The PDK used here is ASAP7 with modified .lib files: the timing, capacitance and power values were changed, while the .lef, .gds and wire RC files are unchanged. All results below are for the modified .lib, and differ from what the original PDK gives.

**src/rtl/pipe_ctrl_if.sv**
```systemverilog
// ====================================================================
// pipe_ctrl_if: pipeline-control handshake bundle (pipeline side = master).
// Rev 1.0
// ====================================================================
`default_nettype none

interface pipe_ctrl_if #(
    parameter int NSTAGES = 4,
    parameter int REGW    = 5
);
    logic               mem_stall_i;
    logic               redirect_i;
    logic               ex_load_i;
    logic [REGW-1:0]    ex_rd_i;
    logic [REGW-1:0]    id_rs1_i;
    logic [REGW-1:0]    id_rs2_i;
    logic               id_rs1_use_i;
    logic               id_rs2_use_i;
    logic               imem_req_i;
    logic               imem_resp_i;
    logic               pc_stall_o;
    logic [NSTAGES-1:0] stall_o;
    logic [NSTAGES-1:0] flush_o;
    logic               imem_req_ok_o;
    logic               imem_discard_o;

    modport slave (
        input  mem_stall_i, redirect_i, ex_load_i, ex_rd_i, id_rs1_i, id_rs2_i,
               id_rs1_use_i, id_rs2_use_i, imem_req_i, imem_resp_i,
        output pc_stall_o, stall_o, flush_o, imem_req_ok_o, imem_discard_o
    );

    modport master (
        output mem_stall_i, redirect_i, ex_load_i, ex_rd_i, id_rs1_i, id_rs2_i,
               id_rs1_use_i, id_rs2_use_i, imem_req_i, imem_resp_i,
        input  pc_stall_o, stall_o, flush_o, imem_req_ok_o, imem_discard_o
    );
endinterface

`default_nettype wire

```
**src/rtl/pipe_ctrl.sv**
```systemverilog
// ====================================================================
// pipe_ctrl: stall/flush priority and I$ stale-response tracking; PIPE_CTRL_PERF_EN adds perf counters.
// Rev 1.0
// ====================================================================
`default_nettype none

module pipe_ctrl #(
    parameter int NSTAGES   = 4,
    parameter int EX_IDX    = 1,
    parameter int MEM_IDX   = 2,
    parameter int MAX_OUTST = 2,
    parameter int REGW      = 5
) (
    input  wire logic   clk_i,
    input  wire logic   rst_i,
    pipe_ctrl_if.slave  bus
`ifdef PIPE_CTRL_PERF_EN
    ,
    output logic [31:0] perf_stall_cnt_o,
    output logic [31:0] perf_flush_cnt_o,
    output logic [31:0] perf_discard_cnt_o
`endif
);
    localparam int            OW     = $clog2(MAX_OUTST + 1);
    localparam logic [OW-1:0] C_MAXO = OW'(MAX_OUTST);

    localparam logic [0:0] S_RUN   = 1'b0;
    localparam logic [0:0] S_DRAIN = 1'b1;

    logic [0:0]    state_q, state_d;
    logic [OW-1:0] outst_q, outst_d;
    logic [OW-1:0] disc_q,  disc_d;
    logic [OW-1:0] stale;
    logic          load_use;
    logic          redirect_eff;

    assign load_use = bus.ex_load_i && (bus.ex_rd_i != '0) &&
                      ((bus.id_rs1_use_i && (bus.id_rs1_i == bus.ex_rd_i)) ||
                       (bus.id_rs2_use_i && (bus.id_rs2_i == bus.ex_rd_i)));

    assign redirect_eff = bus.redirect_i && !bus.mem_stall_i;

    always_comb begin
        bus.pc_stall_o = 1'b0;
        bus.stall_o    = '0;
        bus.flush_o    = '0;
        if (rst_i) begin
            bus.pc_stall_o = 1'b0;
        end else if (bus.mem_stall_i) begin
            bus.pc_stall_o = 1'b1;
            for (int i = 0; i < NSTAGES; i++) begin
                if (i <= MEM_IDX)     bus.stall_o[i] = 1'b1;
                if (i == MEM_IDX + 1) bus.flush_o[i] = 1'b1;
            end
        end else if (bus.redirect_i) begin
            for (int i = 0; i < NSTAGES; i++) begin
                if (i <= EX_IDX) bus.flush_o[i] = 1'b1;
            end
        end else if (load_use) begin
            bus.pc_stall_o = 1'b1;
            for (int i = 0; i < NSTAGES; i++) begin
                if (i < EX_IDX)  bus.stall_o[i] = 1'b1;
                if (i == EX_IDX) bus.flush_o[i] = 1'b1;
            end
        end
    end

    assign bus.imem_req_ok_o  = rst_i || (outst_q < C_MAXO) || bus.imem_resp_i;
    assign bus.imem_discard_o = !rst_i && (state_q == S_DRAIN) && bus.imem_resp_i;

    // Requests issued this cycle target the new PC, so only pre-existing
    // requests minus any retired now are stale; this also covers redirect in DRAIN.
    always_comb begin
        outst_d = outst_q + OW'(bus.imem_req_i) - OW'(bus.imem_resp_i);
        stale   = outst_q - OW'(bus.imem_resp_i);
        state_d = state_q;
        disc_d  = disc_q;
        if (redirect_eff) begin
            disc_d  = stale;
            state_d = (stale != '0) ? S_DRAIN : S_RUN;
        end else if (state_q == S_DRAIN) begin
            disc_d = disc_q - OW'(bus.imem_resp_i);
            if (disc_d == '0) state_d = S_RUN;
        end
    end

    always_ff @(posedge clk_i or posedge rst_i) begin
        if (rst_i) begin
            state_q <= S_RUN;
            outst_q <= '0;
            disc_q  <= '0;
        end else begin
            state_q <= state_d;
            outst_q <= outst_d;
            disc_q  <= disc_d;
        end
    end

`ifdef PIPE_CTRL_PERF_EN
    logic [31:0] perf_stall_q, perf_flush_q, perf_disc_q;

    always_ff @(posedge clk_i or posedge rst_i) begin
        if (rst_i) begin
            perf_stall_q <= '0;
            perf_flush_q <= '0;
            perf_disc_q  <= '0;
        end else begin
            if (bus.pc_stall_o && (perf_stall_q != '1))     perf_stall_q <= perf_stall_q + 32'd1;
            if ((|bus.flush_o) && (perf_flush_q != '1))     perf_flush_q <= perf_flush_q + 32'd1;
            if (bus.imem_discard_o && (perf_disc_q != '1))  perf_disc_q  <= perf_disc_q + 32'd1;
        end
    end

    assign perf_stall_cnt_o   = perf_stall_q;
    assign perf_flush_cnt_o   = perf_flush_q;
    assign perf_discard_cnt_o = perf_disc_q;
`endif

    a_req_ok: assert property (@(posedge clk_i) disable iff (rst_i)
        bus.imem_req_i |-> bus.imem_req_ok_o);
    a_resp_outst: assert property (@(posedge clk_i) disable iff (rst_i)
        bus.imem_resp_i |-> (outst_q != '0));

endmodule

`default_nettype wire

```
**src/flat_wrapper.sv**
```systemverilog
// flat-port wrapper written by rule: the top's interface ports become plain ports
module pipe_ctrl_flat 
#(
    parameter int NSTAGES   = 4,
    parameter int EX_IDX    = 1,
    parameter int MEM_IDX   = 2,
    parameter int MAX_OUTST = 2,
    parameter int REGW      = 5
)
  (clk_i, rst_i, bus_mem_stall_i, bus_redirect_i, bus_ex_load_i, bus_ex_rd_i, bus_id_rs1_i, bus_id_rs2_i, bus_id_rs1_use_i, bus_id_rs2_use_i, bus_imem_req_i, bus_imem_resp_i, bus_pc_stall_o, bus_stall_o, bus_flush_o, bus_imem_req_ok_o, bus_imem_discard_o);
  pipe_ctrl_if #(.NSTAGES(NSTAGES), .REGW(REGW)) bus_i ();
  input  wire logic clk_i;
  input  wire logic rst_i;
  input wire logic [$bits(bus_i.mem_stall_i)-1:0] bus_mem_stall_i;
  input wire logic [$bits(bus_i.redirect_i)-1:0] bus_redirect_i;
  input wire logic [$bits(bus_i.ex_load_i)-1:0] bus_ex_load_i;
  input wire logic [$bits(bus_i.ex_rd_i)-1:0] bus_ex_rd_i;
  input wire logic [$bits(bus_i.id_rs1_i)-1:0] bus_id_rs1_i;
  input wire logic [$bits(bus_i.id_rs2_i)-1:0] bus_id_rs2_i;
  input wire logic [$bits(bus_i.id_rs1_use_i)-1:0] bus_id_rs1_use_i;
  input wire logic [$bits(bus_i.id_rs2_use_i)-1:0] bus_id_rs2_use_i;
  input wire logic [$bits(bus_i.imem_req_i)-1:0] bus_imem_req_i;
  input wire logic [$bits(bus_i.imem_resp_i)-1:0] bus_imem_resp_i;
  output wire logic [$bits(bus_i.pc_stall_o)-1:0] bus_pc_stall_o;
  output wire logic [$bits(bus_i.stall_o)-1:0] bus_stall_o;
  output wire logic [$bits(bus_i.flush_o)-1:0] bus_flush_o;
  output wire logic [$bits(bus_i.imem_req_ok_o)-1:0] bus_imem_req_ok_o;
  output wire logic [$bits(bus_i.imem_discard_o)-1:0] bus_imem_discard_o;
  assign bus_i.mem_stall_i = bus_mem_stall_i;
  assign bus_i.redirect_i = bus_redirect_i;
  assign bus_i.ex_load_i = bus_ex_load_i;
  assign bus_i.ex_rd_i = bus_ex_rd_i;
  assign bus_i.id_rs1_i = bus_id_rs1_i;
  assign bus_i.id_rs2_i = bus_id_rs2_i;
  assign bus_i.id_rs1_use_i = bus_id_rs1_use_i;
  assign bus_i.id_rs2_use_i = bus_id_rs2_use_i;
  assign bus_i.imem_req_i = bus_imem_req_i;
  assign bus_i.imem_resp_i = bus_imem_resp_i;
  assign bus_pc_stall_o = bus_i.pc_stall_o;
  assign bus_stall_o = bus_i.stall_o;
  assign bus_flush_o = bus_i.flush_o;
  assign bus_imem_req_ok_o = bus_i.imem_req_ok_o;
  assign bus_imem_discard_o = bus_i.imem_discard_o;
  pipe_ctrl #(.NSTAGES(NSTAGES), .EX_IDX(EX_IDX), .MEM_IDX(MEM_IDX), .MAX_OUTST(MAX_OUTST), .REGW(REGW)) u_core (.clk_i(clk_i), .rst_i(rst_i), .bus(bus_i));
endmodule
```
**config.mk**
```make
export PLATFORM = asap7
export DESIGN_NAME = pipe_ctrl_flat
export DESIGN_NICKNAME = d
export VERILOG_FILES = /design/src/rtl/pipe_ctrl_if.sv /design/src/rtl/pipe_ctrl.sv /design/src/flat_wrapper.sv
export SDC_FILE = /design/constraint.sdc
export NUM_CORES = 1
export LEC_CHECK = 0
export ABC_AREA = 1
export BUFFER_PORTS_ARGS = -buffer_cell BUFx2_ASAP7_75t_R
export CORE_MARGIN = 1
export CORE_UTILIZATION = 53
export CORNER = TC
export CTS_CLUSTER_SIZE = 40
export DETAILED_ROUTE_END_ITERATION = 6
export PLACE_DENSITY = 0.84
export SLEW_MARGIN = 10
export SYNTH_ARGS = -nofsm -noshare
export SYNTH_HDL_FRONTEND = slang
export SYNTH_SLANG_ARGS = --single-unit
export TC_NLDM_LIB_FILES = /design/modified/asap7sc7p5t_AO_RVT_TT_nldm_211120.lib /design/modified/asap7sc7p5t_INVBUF_RVT_TT_nldm_220122.lib /design/modified/asap7sc7p5t_OA_RVT_TT_nldm_211120.lib /design/modified/asap7sc7p5t_SIMPLE_RVT_TT_nldm_211120.lib /design/modified/asap7sc7p5t_SEQ_RVT_TT_nldm_220123.lib
```
**constraint.sdc**
```tcl
# times in ps, capacitances in fF
create_clock -name clk_i -period 250 [get_ports clk_i]
set_input_delay 50 -clock clk_i [delete_from_list [all_inputs] [get_ports clk_i]]
set_output_delay 50 -clock clk_i [all_outputs]
set_load 2 [all_outputs]
```
**asap7_excerpts/config.mk**
```make
# From asap7/config.mk (excerpt)
# A value set with ?= is a default, which the design's own settings replace.
export DONT_USE_CELLS          = *x1p*_ASAP7* *xp*_ASAP7*
export DONT_USE_CELLS          += SDF* ICG*
export PLACE_DENSITY ?= 0.60
export MIN_ROUTING_LAYER       ?= M2
export MIN_CLK_ROUTING_LAYER   ?= M4
export MAX_ROUTING_LAYER       ?= M7
```
**asap7_excerpts/tech.lef**
```lef
# From asap7/lef/asap7_tech_1x_201209.lef (excerpt)
LAYER M2
  TYPE ROUTING ;
  DIRECTION HORIZONTAL ;
  WIDTH 0.018 ;
  PITCH 0.045 0.036 ;
END M2
LAYER M3
  TYPE ROUTING ;
  DIRECTION VERTICAL ;
  PITCH 0.036 ;
  WIDTH 0.018 ;
END M3
LAYER M4
  TYPE ROUTING ;
  DIRECTION HORIZONTAL ;
  PITCH 0.048 ;
  WIDTH 0.024 ;
END M4
LAYER M5
  TYPE ROUTING ;
  DIRECTION VERTICAL ;
  PITCH 0.048 ;
  WIDTH 0.024 ;
END M5
LAYER M6
  TYPE ROUTING ;
  DIRECTION HORIZONTAL ;
  PITCH 0.064 ;
  WIDTH 0.032 ;
END M6
LAYER M7
  TYPE ROUTING ;
  DIRECTION VERTICAL ;
  PITCH 0.064 ;
  WIDTH 0.032 ;
  TYPE ROUTING ;
  DIRECTION VERTICAL ;
END M7
# From asap7/lef/asap7sc7p5t_28_R_1x_220121a.lef (excerpt)
SITE asap7sc7p5t
  CLASS CORE ;
  SIZE 0.054 BY 0.270 ;
END asap7sc7p5t
```
**asap7_excerpts/setRC.tcl**
```tcl
# From asap7/setRC.tcl (excerpt)
# kohm/um and fF/um, for estimates until the routed wires are extracted.
set_layer_rc -layer M2 -resistance 4.62311E-02 -capacitance 1.84542E-01
set_layer_rc -layer M3 -resistance 3.63251E-02 -capacitance 1.53955E-01
set_layer_rc -layer M4 -resistance 2.03083E-02 -capacitance 1.89434E-01
set_layer_rc -layer M5 -resistance 1.93005E-02 -capacitance 1.71593E-01
set_layer_rc -layer M6 -resistance 1.18619E-02 -capacitance 1.76146E-01
set_layer_rc -layer M7 -resistance 1.25311E-02 -capacitance 1.47030E-01
set_wire_rc -signal -resistance 3.23151E-02 -capacitance 1.73323E-01
set_wire_rc -clock -resistance 5.13971E-02 -capacitance 1.44549E-01
```
**asap7_excerpts/modified/cells.lib**
```liberty
/* modified .lib (not the original values) */
/* An excerpt, not the whole library; the values are the modified ones that the flow read. Cells:
   for some kinds of gate, the type with the most instances after synthesis of the first run. Some
   cells of the worst setup path after layout of the first run are included. Some of that path's
   arcs have their delay table, with only the index points near the path's slews and loads. The
   other tables are samples, cut to their first index points. Units and nominal conditions, the same
   in each file, are given once. Everything else is left out. */
/* /design/modified/asap7sc7p5t_AO_RVT_TT_nldm_211120.lib (modified) */
library (asap7sc7p5t_AO_RVT_TT_nldm_211120) {
  delay_model : table_lookup;
  capacitive_load_unit (1,ff);
  leakage_power_unit : "1pW";
  time_unit : "1ps";
  voltage_unit : "1V";
  nom_voltage : 0.7;
  lu_table_template (delay_template_7x7_x1) {
    variable_1 : input_net_transition;
    variable_2 : total_output_net_capacitance;
  }
  cell (AOI21x1_ASAP7_75t_R) {
    area : 0.11664;
    leakage_power () {
      value : 64.7491;
    }
    pin (Y) {
      direction : output;
      function : "(!A1 * !B) + (!A2 * !B)";
      timing () {
        related_pin : "A1";
        timing_sense : negative_unate;
        timing_type : combinational;
        cell_rise (delay_template_7x7_x1) {
          index_1 ("5, 10");
          index_2 ("0.36, 0.72, 1.44");
          values ( \
            "6.00351, 7.12625, 9.28356", \
            "6.91989, 8.03197, 10.2022" \
          );
        }
      }
    }
    pin (A1) {
      direction : input;
      capacitance : 0.878891;
    }
    pin (A2) {
      direction : input;
      capacitance : 0.760998;
    }
    pin (B) {
      direction : input;
      capacitance : 0.896152;
    }
  }
}
/* /design/modified/asap7sc7p5t_INVBUF_RVT_TT_nldm_220122.lib (modified) */
library (asap7sc7p5t_INVBUF_RVT_TT_nldm_211120) {
  lu_table_template (delay_template_7x7_x1) {
    variable_1 : input_net_transition;
    variable_2 : total_output_net_capacitance;
  }
  power_lut_template (power_template_7x7_x1) {
    variable_1 : input_transition_time;
    variable_2 : total_output_net_capacitance;
  }
  cell (BUFx2_ASAP7_75t_R) {
    area : 0.0729;
    leakage_power () {
      value : 54.5704;
    }
    pin (Y) {
      direction : output;
      function : "A";
      timing () {
        related_pin : "A";
        timing_sense : positive_unate;
        timing_type : combinational;
        cell_rise (delay_template_7x7_x1) {
          index_1 ("10, 20, 40");
          index_2 ("1.44, 2.88, 5.76");
          values ( \
            "15.9081, 18.6676, 23.84", \
            "18.6545, 21.4326, 26.4895", \
            "23.2084, 26.0736, 31.1832" \
          );
        }
      }
    }
    pin (A) {
      direction : input;
      capacitance : 0.357967;
    }
  }
  cell (INVx1_ASAP7_75t_R) {
    area : 0.04374;
    leakage_power () {
      value : 25.0678;
    }
    pin (Y) {
      direction : output;
      function : "!A";
      timing () {
        related_pin : "A";
        timing_sense : negative_unate;
        timing_type : combinational;
        cell_rise (delay_template_7x7_x1) {
          index_1 ("20, 40");
          index_2 ("1.44, 2.88");
          values ( \
            "13.7417, 19.0481", \
            "18.6287, 25.4125" \
          );
        }
      }
      internal_power () {
        related_pin : "A";
        rise_power (power_template_7x7_x1) {
          index_1 ("5, 10");
          index_2 ("0.72, 1.44, 2.88");
          values ( \
            "0.0887505, 0.0910726, 0.0926414", \
            "0.084853, 0.0870437, 0.0877146" \
          );
        }
      }
    }
    pin (A) {
      direction : input;
      capacitance : 0.495942;
    }
  }
}
/* /design/modified/asap7sc7p5t_OA_RVT_TT_nldm_211120.lib (modified) */
library (asap7sc7p5t_OA_RVT_TT_nldm_211120) {
  lu_table_template (delay_template_7x7_x1) {
    variable_1 : input_net_transition;
    variable_2 : total_output_net_capacitance;
  }
  cell (OAI21x1_ASAP7_75t_R) {
    area : 0.11664;
    leakage_power () {
      value : 105.064;
    }
    pin (Y) {
      direction : output;
      function : "(!A1 * !A2) + (!B)";
      timing () {
        related_pin : "A1";
        timing_sense : negative_unate;
        timing_type : combinational;
        cell_rise (delay_template_7x7_x1) {
          index_1 ("5, 10");
          index_2 ("0.72, 1.44, 2.88");
          values ( \
            "7.85202, 10.0179, 14.3163", \
            "9.00494, 11.1925, 15.5181" \
          );
        }
      }
    }
    pin (A1) {
      direction : input;
      capacitance : 1.14577;
    }
    pin (A2) {
      direction : input;
      capacitance : 0.981072;
    }
    pin (B) {
      direction : input;
      capacitance : 1.28821;
    }
  }
}
/* /design/modified/asap7sc7p5t_SIMPLE_RVT_TT_nldm_211120.lib (modified) */
library (asap7sc7p5t_SIMPLE_RVT_TT_nldm_211120) {
  lu_table_template (delay_template_7x7_x1) {
    variable_1 : input_net_transition;
    variable_2 : total_output_net_capacitance;
  }
  power_lut_template (power_template_7x7_x1) {
    variable_1 : input_transition_time;
    variable_2 : total_output_net_capacitance;
  }
  cell (AND3x1_ASAP7_75t_R) {
    area : 0.08748;
    leakage_power () {
      value : 70.532;
    }
    pin (Y) {
      direction : output;
      function : "(A * B * C)";
      timing () {
        related_pin : "B";
        timing_sense : positive_unate;
        timing_type : combinational;
        cell_rise (delay_template_7x7_x1) {
          index_1 ("20, 40");
          index_2 ("0.72, 1.44, 2.88");
          values ( \
            "26.3619, 30.0796, 36.5231", \
            "30.2558, 34.1009, 40.6426" \
          );
        }
      }
    }
    pin (A) {
      direction : input;
      capacitance : 0.595653;
    }
    pin (B) {
      direction : input;
      capacitance : 0.558545;
    }
    pin (C) {
      direction : input;
      capacitance : 0.557813;
    }
  }
  cell (NAND2x1_ASAP7_75t_R) {
    area : 0.08748;
    leakage_power () {
      value : 42.8807;
    }
    pin (Y) {
      direction : output;
      function : "(!A) + (!B)";
      timing () {
        related_pin : "A";
        timing_sense : negative_unate;
        timing_type : combinational;
        cell_rise (delay_template_7x7_x1) {
          index_1 ("5, 10, 20");
          index_2 ("0.72, 1.44");
          values ( \
            "7.05643, 9.07208", \
            "8.2229, 10.3047", \
            "10.7105, 12.7531" \
          );
        }
      }
    }
    pin (A) {
      direction : input;
      capacitance : 0.782245;
    }
    pin (B) {
      direction : input;
      capacitance : 0.782361;
    }
  }
  cell (NOR2x1_ASAP7_75t_R) {
    area : 0.08748;
    leakage_power () {
      value : 32.0045;
    }
    pin (Y) {
      direction : output;
      function : "(!A * !B)";
      timing () {
        related_pin : "A";
        timing_sense : negative_unate;
        timing_type : combinational;
        cell_rise (delay_template_7x7_x1) {
          index_1 ("5, 10");
          index_2 ("0.72, 1.44, 2.88");
          values ( \
            "5.60268, 7.29635, 10.6329", \
            "6.51035, 8.2174, 11.5713" \
          );
        }
      }
      internal_power () {
        related_pin : "B";
        rise_power (power_template_7x7_x1) {
          index_1 ("5, 10");
          index_2 ("0.72, 1.44");
          values ( \
            "0.159657, 0.162786", \
            "0.154595, 0.15941" \
          );
        }
      }
    }
    pin (A) {
      direction : input;
      capacitance : 0.841142;
    }
    pin (B) {
      direction : input;
      capacitance : 0.854431;
    }
  }
  cell (OR3x1_ASAP7_75t_R) {
    area : 0.08748;
    leakage_power () {
      value : 59.2719;
    }
    pin (Y) {
      direction : output;
      function : "(A) + (B) + (C)";
      timing () {
        related_pin : "A";
        timing_sense : positive_unate;
        timing_type : combinational;
        cell_rise (delay_template_7x7_x1) {
          index_1 ("5, 10");
          index_2 ("0.72, 1.44, 2.88");
          values ( \
            "13.4377, 16.5286, 22.4025", \
            "15.1302, 18.2152, 24.0984" \
          );
        }
      }
    }
    pin (A) {
      direction : input;
      capacitance : 0.485037;
    }
    pin (B) {
      direction : input;
      capacitance : 0.453511;
    }
    pin (C) {
      direction : input;
      capacitance : 0.453745;
    }
  }
  cell (TIEHIx1_ASAP7_75t_R) {
    area : 0.04374;
    leakage_power () {
      value : 0.517331;
    }
    pin (H) {
      direction : output;
      function : "1";
    }
  }
  cell (XNOR2x1_ASAP7_75t_R) {
    area : 0.17496;
    leakage_power () {
      value : 85.9688;
    }
    pin (Y) {
      direction : output;
      function : "(A * B) + (!A * !B)";
      timing () {
        related_pin : "A";
        timing_sense : positive_unate;
        timing_type : combinational;
        when : "B";
        cell_rise (delay_template_7x7_x1) {
          index_1 ("5, 10");
          index_2 ("0.72, 1.44");
          values ( \
            "18.1073, 20.1486", \
            "19.4558, 21.4073" \
          );
        }
      }
    }
    pin (A) {
      direction : input;
      capacitance : 1.24604;
    }
    pin (B) {
      direction : input;
      capacitance : 1.24341;
    }
  }
}
/* /design/modified/asap7sc7p5t_SEQ_RVT_TT_nldm_220123.lib (modified) */
library (asap7sc7p5t_SEQ_RVT_TT_nldm_220123) {
  lu_table_template (delay_template_7x7) {
    variable_1 : input_net_transition;
    variable_2 : total_output_net_capacitance;
  }
  power_lut_template (passive_power_template_7x1) {
    variable_1 : input_transition_time;
  }
  cell (DFFASRHQNx1_ASAP7_75t_R) {
    area : 0.37908;
    leakage_power () {
      value : 150.049;
    }
    pin (QN) {
      direction : output;
      function : "IQN";
      timing () {
        related_pin : "CLK";
        timing_sense : non_unate;
        timing_type : rising_edge;
        cell_fall (delay_template_7x7) {
          index_1 ("5, 10, 20");
          index_2 ("1.44, 2.88, 5.76, 11.52");
          values ( \
            "57.5517, 66.5439, 79.8388, 101.237", \
            "59.2593, 68.2559, 81.5508, 102.954", \
            "62.5847, 71.5831, 84.8803, 106.285" \
          );
        }
      }
    }
    pin (CLK) {
      direction : input;
      capacitance : 0.384206;
      internal_power () {
        when : "(!D * !RESETN * !SETN * !QN)";
        rise_power (passive_power_template_7x1) {
          index_1 ("5, 10, 20");
          values ( \
            "0.168219, 0.166388, 0.163314" \
          );
        }
      }
    }
    pin (D) {
      direction : input;
      capacitance : 0.466194;
    }
    pin (RESETN) {
      direction : input;
      capacitance : 0.614026;
    }
    pin (SETN) {
      direction : input;
      capacitance : 0.895944;
    }
    ff (IQN,IQNN) {
      clear : "!SETN";
      clocked_on : "CLK";
      next_state : "!D";
      preset : "!RESETN";
    }
  }
}
```
The following results are with the modified .lib, not the original.
## Use of the excerpt's cells after synthesis of the first run

Cells by type:

| cell type | number | area (um^2) |
|---|---|---|
| NOR2x1 | 40 | 3.499 |
| INVx1 | 23 | 1.006 |
| NAND2x1 | 7 | 0.612 |
| BUFx2 | 7 | 0.510 |
| DFFASRHQNx1 | 5 | 1.895 |
| AOI21x1 | 4 | 0.467 |
| OR3x1 | 3 | 0.262 |
| XNOR2x1 | 2 | 0.350 |
| OAI21x1 | 2 | 0.233 |
| AND3x1 | 1 | 0.087 |
| TIEHIx1 | 1 | 0.044 |
| other types (12) | 18 | 2.187 |
| total | 113 | 11.154 |

## Cell delays on the worst setup path of the routed design of the first run

Loads are pin plus wire capacitance. Wire resistance can move a delay away from a plain table lookup.

| start of the path | value |
|---|---|
| kind | flip-flop to output port |
| launch clock arrival | 27.1 ps |

Arcs:

| cell type | arc | transitions | input wire delay (ps) | slew at the input (ps) | output load (fF) | arc delay (ps) |
|---|---|---|---|---|---|---|
| DFFASRHQNx1 | CLK -> QN | rise -> fall | 0.0 | 8.6 | 3.07 | 68.6 |
| INVx1 | A -> Y | fall -> rise | 0.2 | 39.4 | 1.86 | 20.4 |
| AND3x1 | B -> Y | rise -> rise | 0.1 | 24.1 | 0.48 | 25.9 |
| BUFx2 | A -> Y | rise -> rise | 0.0 | 10.8 | 2.24 | 17.5 |

| end of the path | value |
|---|---|
| arrival time | 160.1 ps |
| required time | 200.0 ps |
| slack | 39.9 ps |

The following results are with the modified .lib, not the original.
==> impl_metrics.py, run 1 <==
metrics = {
    "timing": {
        "setup_viol": 0,
        "rsz0062_at_grt": "false",
        "fin_tns_setup_ps": 0,
        "setup_ws_ps": 39.9,
        "final_hold_viol_count": 0,
        "clock_skew_ps": 1.61,
        "final.period_utilization_pct": 84.0,
        "hold_ws_ps": 24.6,
        "slew_viol_final": 0,
        "maxSlewHeadroom_pct": 86.1,
        "fmax_ghz": 4.76,
        "worst_pin_slew_ps": 44.6,
        "min_period_ps": 210,
    },
    "place": {
        "pre_cts_ws_ps": 46.9,
        "numPortBuffers": 32,
        "gp_congestion": 0.508,
        "detailed_place_hpwl_um": 179,
    },
    "synthesis": {
        "synth_cells": 113,
        "ys_top_cells_by_count": "NOR2x1, INVx1, BUFx2, NAND2x1, DFFASRHQNx1",
        "syn-cell-area_um2": 11.2,
        "synth.top_cells.by_area": "NOR2x1, DFFASRHQNx1, INVx1",
        "synth_area_leader_cell": "NOR2x1",
        "ys_types": 23,
        "synthArstFlopShare_pct": 100,
        "ys_ff_latch": 5,
        "yosys_warnings": 1,
        "synthFlopType": "DFFASRHQNx1",
        "synth_top_area_share_pct": 31.4,
        "synth.most_common_cell": "NOR2x1",
        "syn_area_per_cell_um2": 0.0987,
        "yosysSeqAreaShare_pct": 17.0,
    },
    "worst_setup_path": {
        "crit_path_start": "u_core.state_q$_DFF_PP0_",
        "r2r-start": "u_core.outst_q[0]$_DFF_PP0_",
        "r2r_slack_ps": 93,
        "path_max_fanout": 4,
        "reg2reg_depth": 4,
        "r2r-end": "u_core.state_q$_DFF_PP0_",
        "start_kind": "flop",
        "criticalPathCategory": "reg2out",
        "cp.required_ps": 200,
        "critPathArrivalTime_ps": 160,
        "crit_path_end_kind": "output port",
    },
    "drt": {
        "drt-total-wl_um": 192,
        "ant_nets": 0,
        "routedWlPerCell_um": 1.09,
        "firstDrtPassIters": 2,
        "via_count": 854,
        "first_iter_violations": 1,
        "avgViaCountPerCell": 4.85,
        "drc_errors": 0,
    },
    "floorplanning": {
        "die_w_um": 6.59,
        "initial_core_util_pct": 56.9,
        "dieArea_um2": 43.4,
        "die-height_um": 6.59,
        "rows": 16,
        "core_um2": 19.6,
        "ios": 35,
    },
    "layout": {
        "areaGrowthSynthToFinish_pct": 26.7,
        "diodes": 0,
        "layout-drive-gt1-share_pct": 29.9,
        "nets": 169,
    },
    "global_route": {
        "overflow": 0,
        "track_usage_pct": 5.99,
        "grt_max_degree": 7,
        "grt_pass1_wl_um": 344,
        "grt_pass1_vias": 898,
    },
    "cts": {
        "cts_buffer_depth": 2,
        "cts_setup_buffers": 0,
        "path_clk_slew_ps": 10,
        "cts_tree": "built",
        "clk_latency_ps": 28,
        "cts_buffers": 3,
        "post_cts_resized": 0,
        "htreeDepth": 1,
        "cts_hold_buffers": 0,
        "cts.sinks": 5,
        "root_buffer": "BUFx2",
    },
    "run": {
        "maxCapViolations": 0,
    },
    "worst_hold_path": {
        "hold_path_class": "in2async",
    },
    "outcome": {
        "status": "completed",
    },
    "power_and_ir_drop": {
        "p_per_area_mw_per_mm2": 9850,
        "leakagePower_nw": 4.01,
        "vdd_drop_max_mv": 2.24,
    },
}
## flip-flops by register name (all words and copies together), names as in the netlist
register	flops
u_core.disc_q	2
u_core.outst_q	2
u_core.state_q	1
## metal layers
| metal | up-vias | global-route usage [%] | wire length, um |
|---|---|---|---|
| M6 | 0 | 0 | 0 |
| M2 | 410 | 11.0 | 58 |
| M3 | 52 | 13.0 | 98 |
| M7 | - | 0 | 0 |
| M1 | 371 | - | - |
| M5 | 0 | 2.84 | 15 |
| M4 | 21 | 2.28 | 19 |
## worst max-delay path, stage by stage (launching register included)
cell	delay (ps)
DFFASRHQNx1	69
INVx1	20
AND3x1	26
BUFx2	18
## through the flow
stage	cell area [um^2]	utilization (%)	total power (W)	cells
after floorplan	11.4	-	0.000106	118
after global placement	13.8	70.5	0.000117	172
after detailed placement	13.8	70.5	0.000119	172
after CTS	14.1	72.1	0.000140	176
after global routing	14.1	72.1	0.000146	176
final	14.1	72.1	0.000139	176
## cell type report
type	instances	area [um^2]
multi-input cells	72	7.28
fillers	121	5.47
repair buffers	32	2.33
flip-flops and latches	5	1.90
inverters	24	1.06
well taps	32	0.933
clock buffers	4	0.321
tie cells	7	0.306
## worst max-delay path by stage
stage	slack, ps	endpoint	depth (start not counted)
6_report	40	bus_imem_discard_o	3
5_1_grt	35	bus_imem_discard_o	3
4_1_cts	40	bus_imem_discard_o	3
3_5_place_dp	47	bus_pc_stall_o	10
3_3_place_gp	50	bus_stall_o[0]	10
2_1_floorplan	52	bus_stall_o[0]	10
## placed cells by master, fill, tap and decap left out
master	count
AND3x1	1
AO21x1	2
AO21x2	1
AOI21x1	4
BUFx2	35
BUFx4	1
DFFASRHQNx1	5
INVx1	23
INVx2	1
NAND2x1	7
NAND2x2	1
NAND3x1	3
NOR2x1	40
NOR3x1	1
OA21x2	2
OAI21x1	2
OR3x1	3
TIEHIx1	5
TIELOx1	2
XNOR2x1	2
XOR2x1	1
XOR2x2	2
## cell families after synthesis
logic type             count (synthesis)  synth area share (%)
other                                  2                 0.784
XOR/XNOR                               5                  7.58
AO/OA/AOI/OAI                         11                  10.6
flip-flops                             5                  17.0
buffers and inverters                 34                  17.0
AND/OR/NAND/NOR                       56                  47.1
## where the power goes
part / total [W] / leakage (nW) / internal, W / switching [W]
Combinational: 0.0000786 / 3.42 / 0.0000361 / 0.0000426
Sequential: 0.0000403 / 0.458 / 0.0000271 / 0.0000132
Clock: 0.0000202 / 0.130 / 0.0000122 / 0.00000795
Power figures use the tool's default switching activity.
==> inputs of run 2 (changes only) <==
--- a/config.mk
+++ b/config.mk
@@ -8,11 +8,11 @@
 export ABC_AREA = 1
 export BUFFER_PORTS_ARGS = -buffer_cell BUFx2_ASAP7_75t_R
 export CORE_MARGIN = 1
-export CORE_UTILIZATION = 53
+export CORE_UTILIZATION = 44
 export CORNER = TC
 export CTS_CLUSTER_SIZE = 40
 export DETAILED_ROUTE_END_ITERATION = 6
-export PLACE_DENSITY = 0.84
+export PLACE_DENSITY = 0.74
 export SLEW_MARGIN = 10
 export SYNTH_ARGS = -nofsm -noshare
 export SYNTH_HDL_FRONTEND = slang
==> constraint.sdc (replaced) <==
# times in ps, capacitances in fF
create_clock -name clk_i -period 190 [get_ports clk_i]
set_input_delay 38 -clock clk_i [delete_from_list [all_inputs] [get_ports clk_i]]
set_output_delay 38 -clock clk_i [all_outputs]
set_load 2 [all_outputs]
The following results are with the modified .lib, not the original.
==> impl_metrics.py, run 2 (synthesis gave the netlist of run 1 again) <==
metrics = {
    "global_route": {
        "grt_max_degree": 7,
        "overflow": 0,
        "track_usage_pct": 5.18,
        "grt_pass1_wl_um": 338,
        "grt_pass1_vias": 918,
    },
    "drt": {
        "avgViaCountPerCell": 4.79,
        "drc_errors": 0,
        "firstDrtPassIters": 2,
        "ant_nets": 0,
        "drt-total-wl_um": 195,
        "via_count": 867,
        "first_iter_violations": 3,
        "routedWlPerCell_um": 1.08,
    },
    "floorplanning": {
        "die_w_um": 7.03,
        "rows": 18,
        "core_um2": 24.1,
        "initial_core_util_pct": 46.2,
        "ios": 35,
        "dieArea_um2": 49.5,
        "die-height_um": 7.03,
    },
    "cts": {
        "cts_hold_buffers": 0,
        "clk_latency_ps": 28,
        "cts.sinks": 5,
        "cts_buffer_depth": 2,
        "path_clk_slew_ps": 9,
        "cts_tree": "built",
        "root_buffer": "BUFx2",
        "cts_buffers": 3,
        "post_cts_resized": 0,
        "htreeDepth": 1,
        "cts_setup_buffers": 0,
    },
    "power_and_ir_drop": {
        "vdd_drop_max_mv": 4.28,
        "swShare_pct": 45.0,
        "switchingPower_w": 0.0000849,
        "power_frac_comb_pct": 58.7,
        "leakagePower_nw": 4.11,
        "clockPowerShare_pct": 14.3,
        "p_seq_share_pct": 27.0,
        "p_per_area_mw_per_mm2": 13100,
        "p_int_w": 0.000104,
    },
    "place": {
        "post-place-cells": 177,
        "detailed_place_hpwl_um": 181,
        "numPortBuffers": 32,
        "gp_congestion": 0.509,
    },
    "timing": {
        "clock_skew_ps": 0.889,
        "worst_pin_slew_ps": 42.6,
        "rsz0062_at_grt": "false",
        "setup_viol": 0,
        "maxSlewHeadroom_pct": 86.7,
        "min_period_ps": 183,
        "fin_tns_setup_ps": 0,
        "final.period_utilization_pct": 96.3,
        "final_hold_viol_count": 0,
        "fmax_ghz": 5.47,
        "slew_viol_final": 0,
    },
    "worst_setup_path": {
        "critPathMaxStageDelay_ps": 62,
        "crit_chain": "INVx2 -> AND3x1 -> BUFx2",
        "cp.required_ps": 152,
        "crit_path_end_kind": "output port",
        "slowest_stage": "DFFASRHQNx1",
        "start_kind": "flop",
        "criticalPathCategory": "reg2out",
        "path_max_fanout": 3,
        "critPathArrivalTime_ps": 145,
    },
    "layout": {
        "final_cell_mix": "NOR2x1, BUFx2, INVx1, NAND2x1",
        "n_fill_cell": 155,
        "fin_cells": 181,
        "areaGrowthSynthToFinish_pct": 29.1,
        "layout-drive-gt1-share_pct": 31.0,
        "multi_input_area_um2": 7.28,
        "nets": 170,
        "final_util_pct": 59.7,
        "final_common_cell": "NOR2x1",
        "reg_top3": "u_core.disc_q: 2 flops, u_core.outst_q: 2 flops, u_core.state_q: 1 flops",
        "diodes": 0,
        "seqCellArea_um2": 1.90,
    },
    "run": {
        "maxCapViolations": 0,
    },
    "worst_hold_path": {
        "hold_path_class": "in2async",
    },
    "outcome": {
        "status": "completed",
    },
}
run 2: layout make-up:
| type | count | share of cell area (%) |
|---|---|---|
| flip-flops and latches | 5 | 13.2 |
| tie cells | 7 | 2.13 |
| multi-input cells | 72 | 50.5 |
| well taps | 36 | 7.29 |
| inverters | 24 | 7.49 |
| clock buffers | 4 | 2.23 |
| repair buffers | 33 | 17.2 |
run 2: worst max-delay path: cells and delay by family, from the launching register on:
family / cells / cell delay, ps
flops: 1 / 62
buf+inv: 2 / 30
simple gates: 1 / 24
run 2: layer usage:
metal	global-route usage [%]	vias to the layer above	routed length [um]
M1	-	374	-
M2	9.74	422	69
M3	10.7	48	91
M4	1.92	23	16
M5	3.16	0	17
M6	0	0	0
M7	0	-	0
run 2: stage by stage:
stage / total power [W] / setup WS, ps / hold slack (ps) / cell area (um^2)
4_1_cts: 0.000190 / 3.16 / 13.6 / 14.4
3_5_place_dp: 0.000162 / 10.4 / 44.7 / 14.1
2_1_floorplan: 0.000140 / 15.6 / 41.8 / 11.4
5_1_grt: 0.000199 / 0.732 / 13.2 / 14.4
6_report: 0.000189 / 7.02 / 13.3 / 14.4
3_3_place_gp: 0.000160 / 13.8 / 44.1 / 14.1
run 2: power groups by stage:
stage                     Sequential [W]  Clock [W]  Combinational [W]
after global placement         0.0000507          0           0.000109
after detailed placement       0.0000511          0           0.000111
after floorplan                0.0000515          0          0.0000882
after global routing           0.0000524  0.0000299           0.000116
final                          0.0000510  0.0000270           0.000111
after CTS                      0.0000507  0.0000274           0.000112
run 2: final timing paths:
check / cells past startpoint / from / slack, ps / to
max: 3 / u_core.state_q$_DFF_PP0_ / 7 / bus_imem_discard_o
min: 2 / rst_i / 13 / u_core.disc_q[1]$_DFFE_PP0P_
max reg2reg: 4 / u_core.outst_q[0]$_DFF_PP0_ / 33 / u_core.state_q$_DFF_PP0_
min reg2reg: 2 / u_core.disc_q[1]$_DFFE_PP0P_ / 72 / u_core.disc_q[1]$_DFFE_PP0P_
max in group asynchronous: 2 / rst_i / 160 / u_core.disc_q[0]$_DFFE_PP0P_
min in group clk_i: 3 / bus_imem_req_i / 29 / u_core.outst_q[1]$_DFF_PP0_
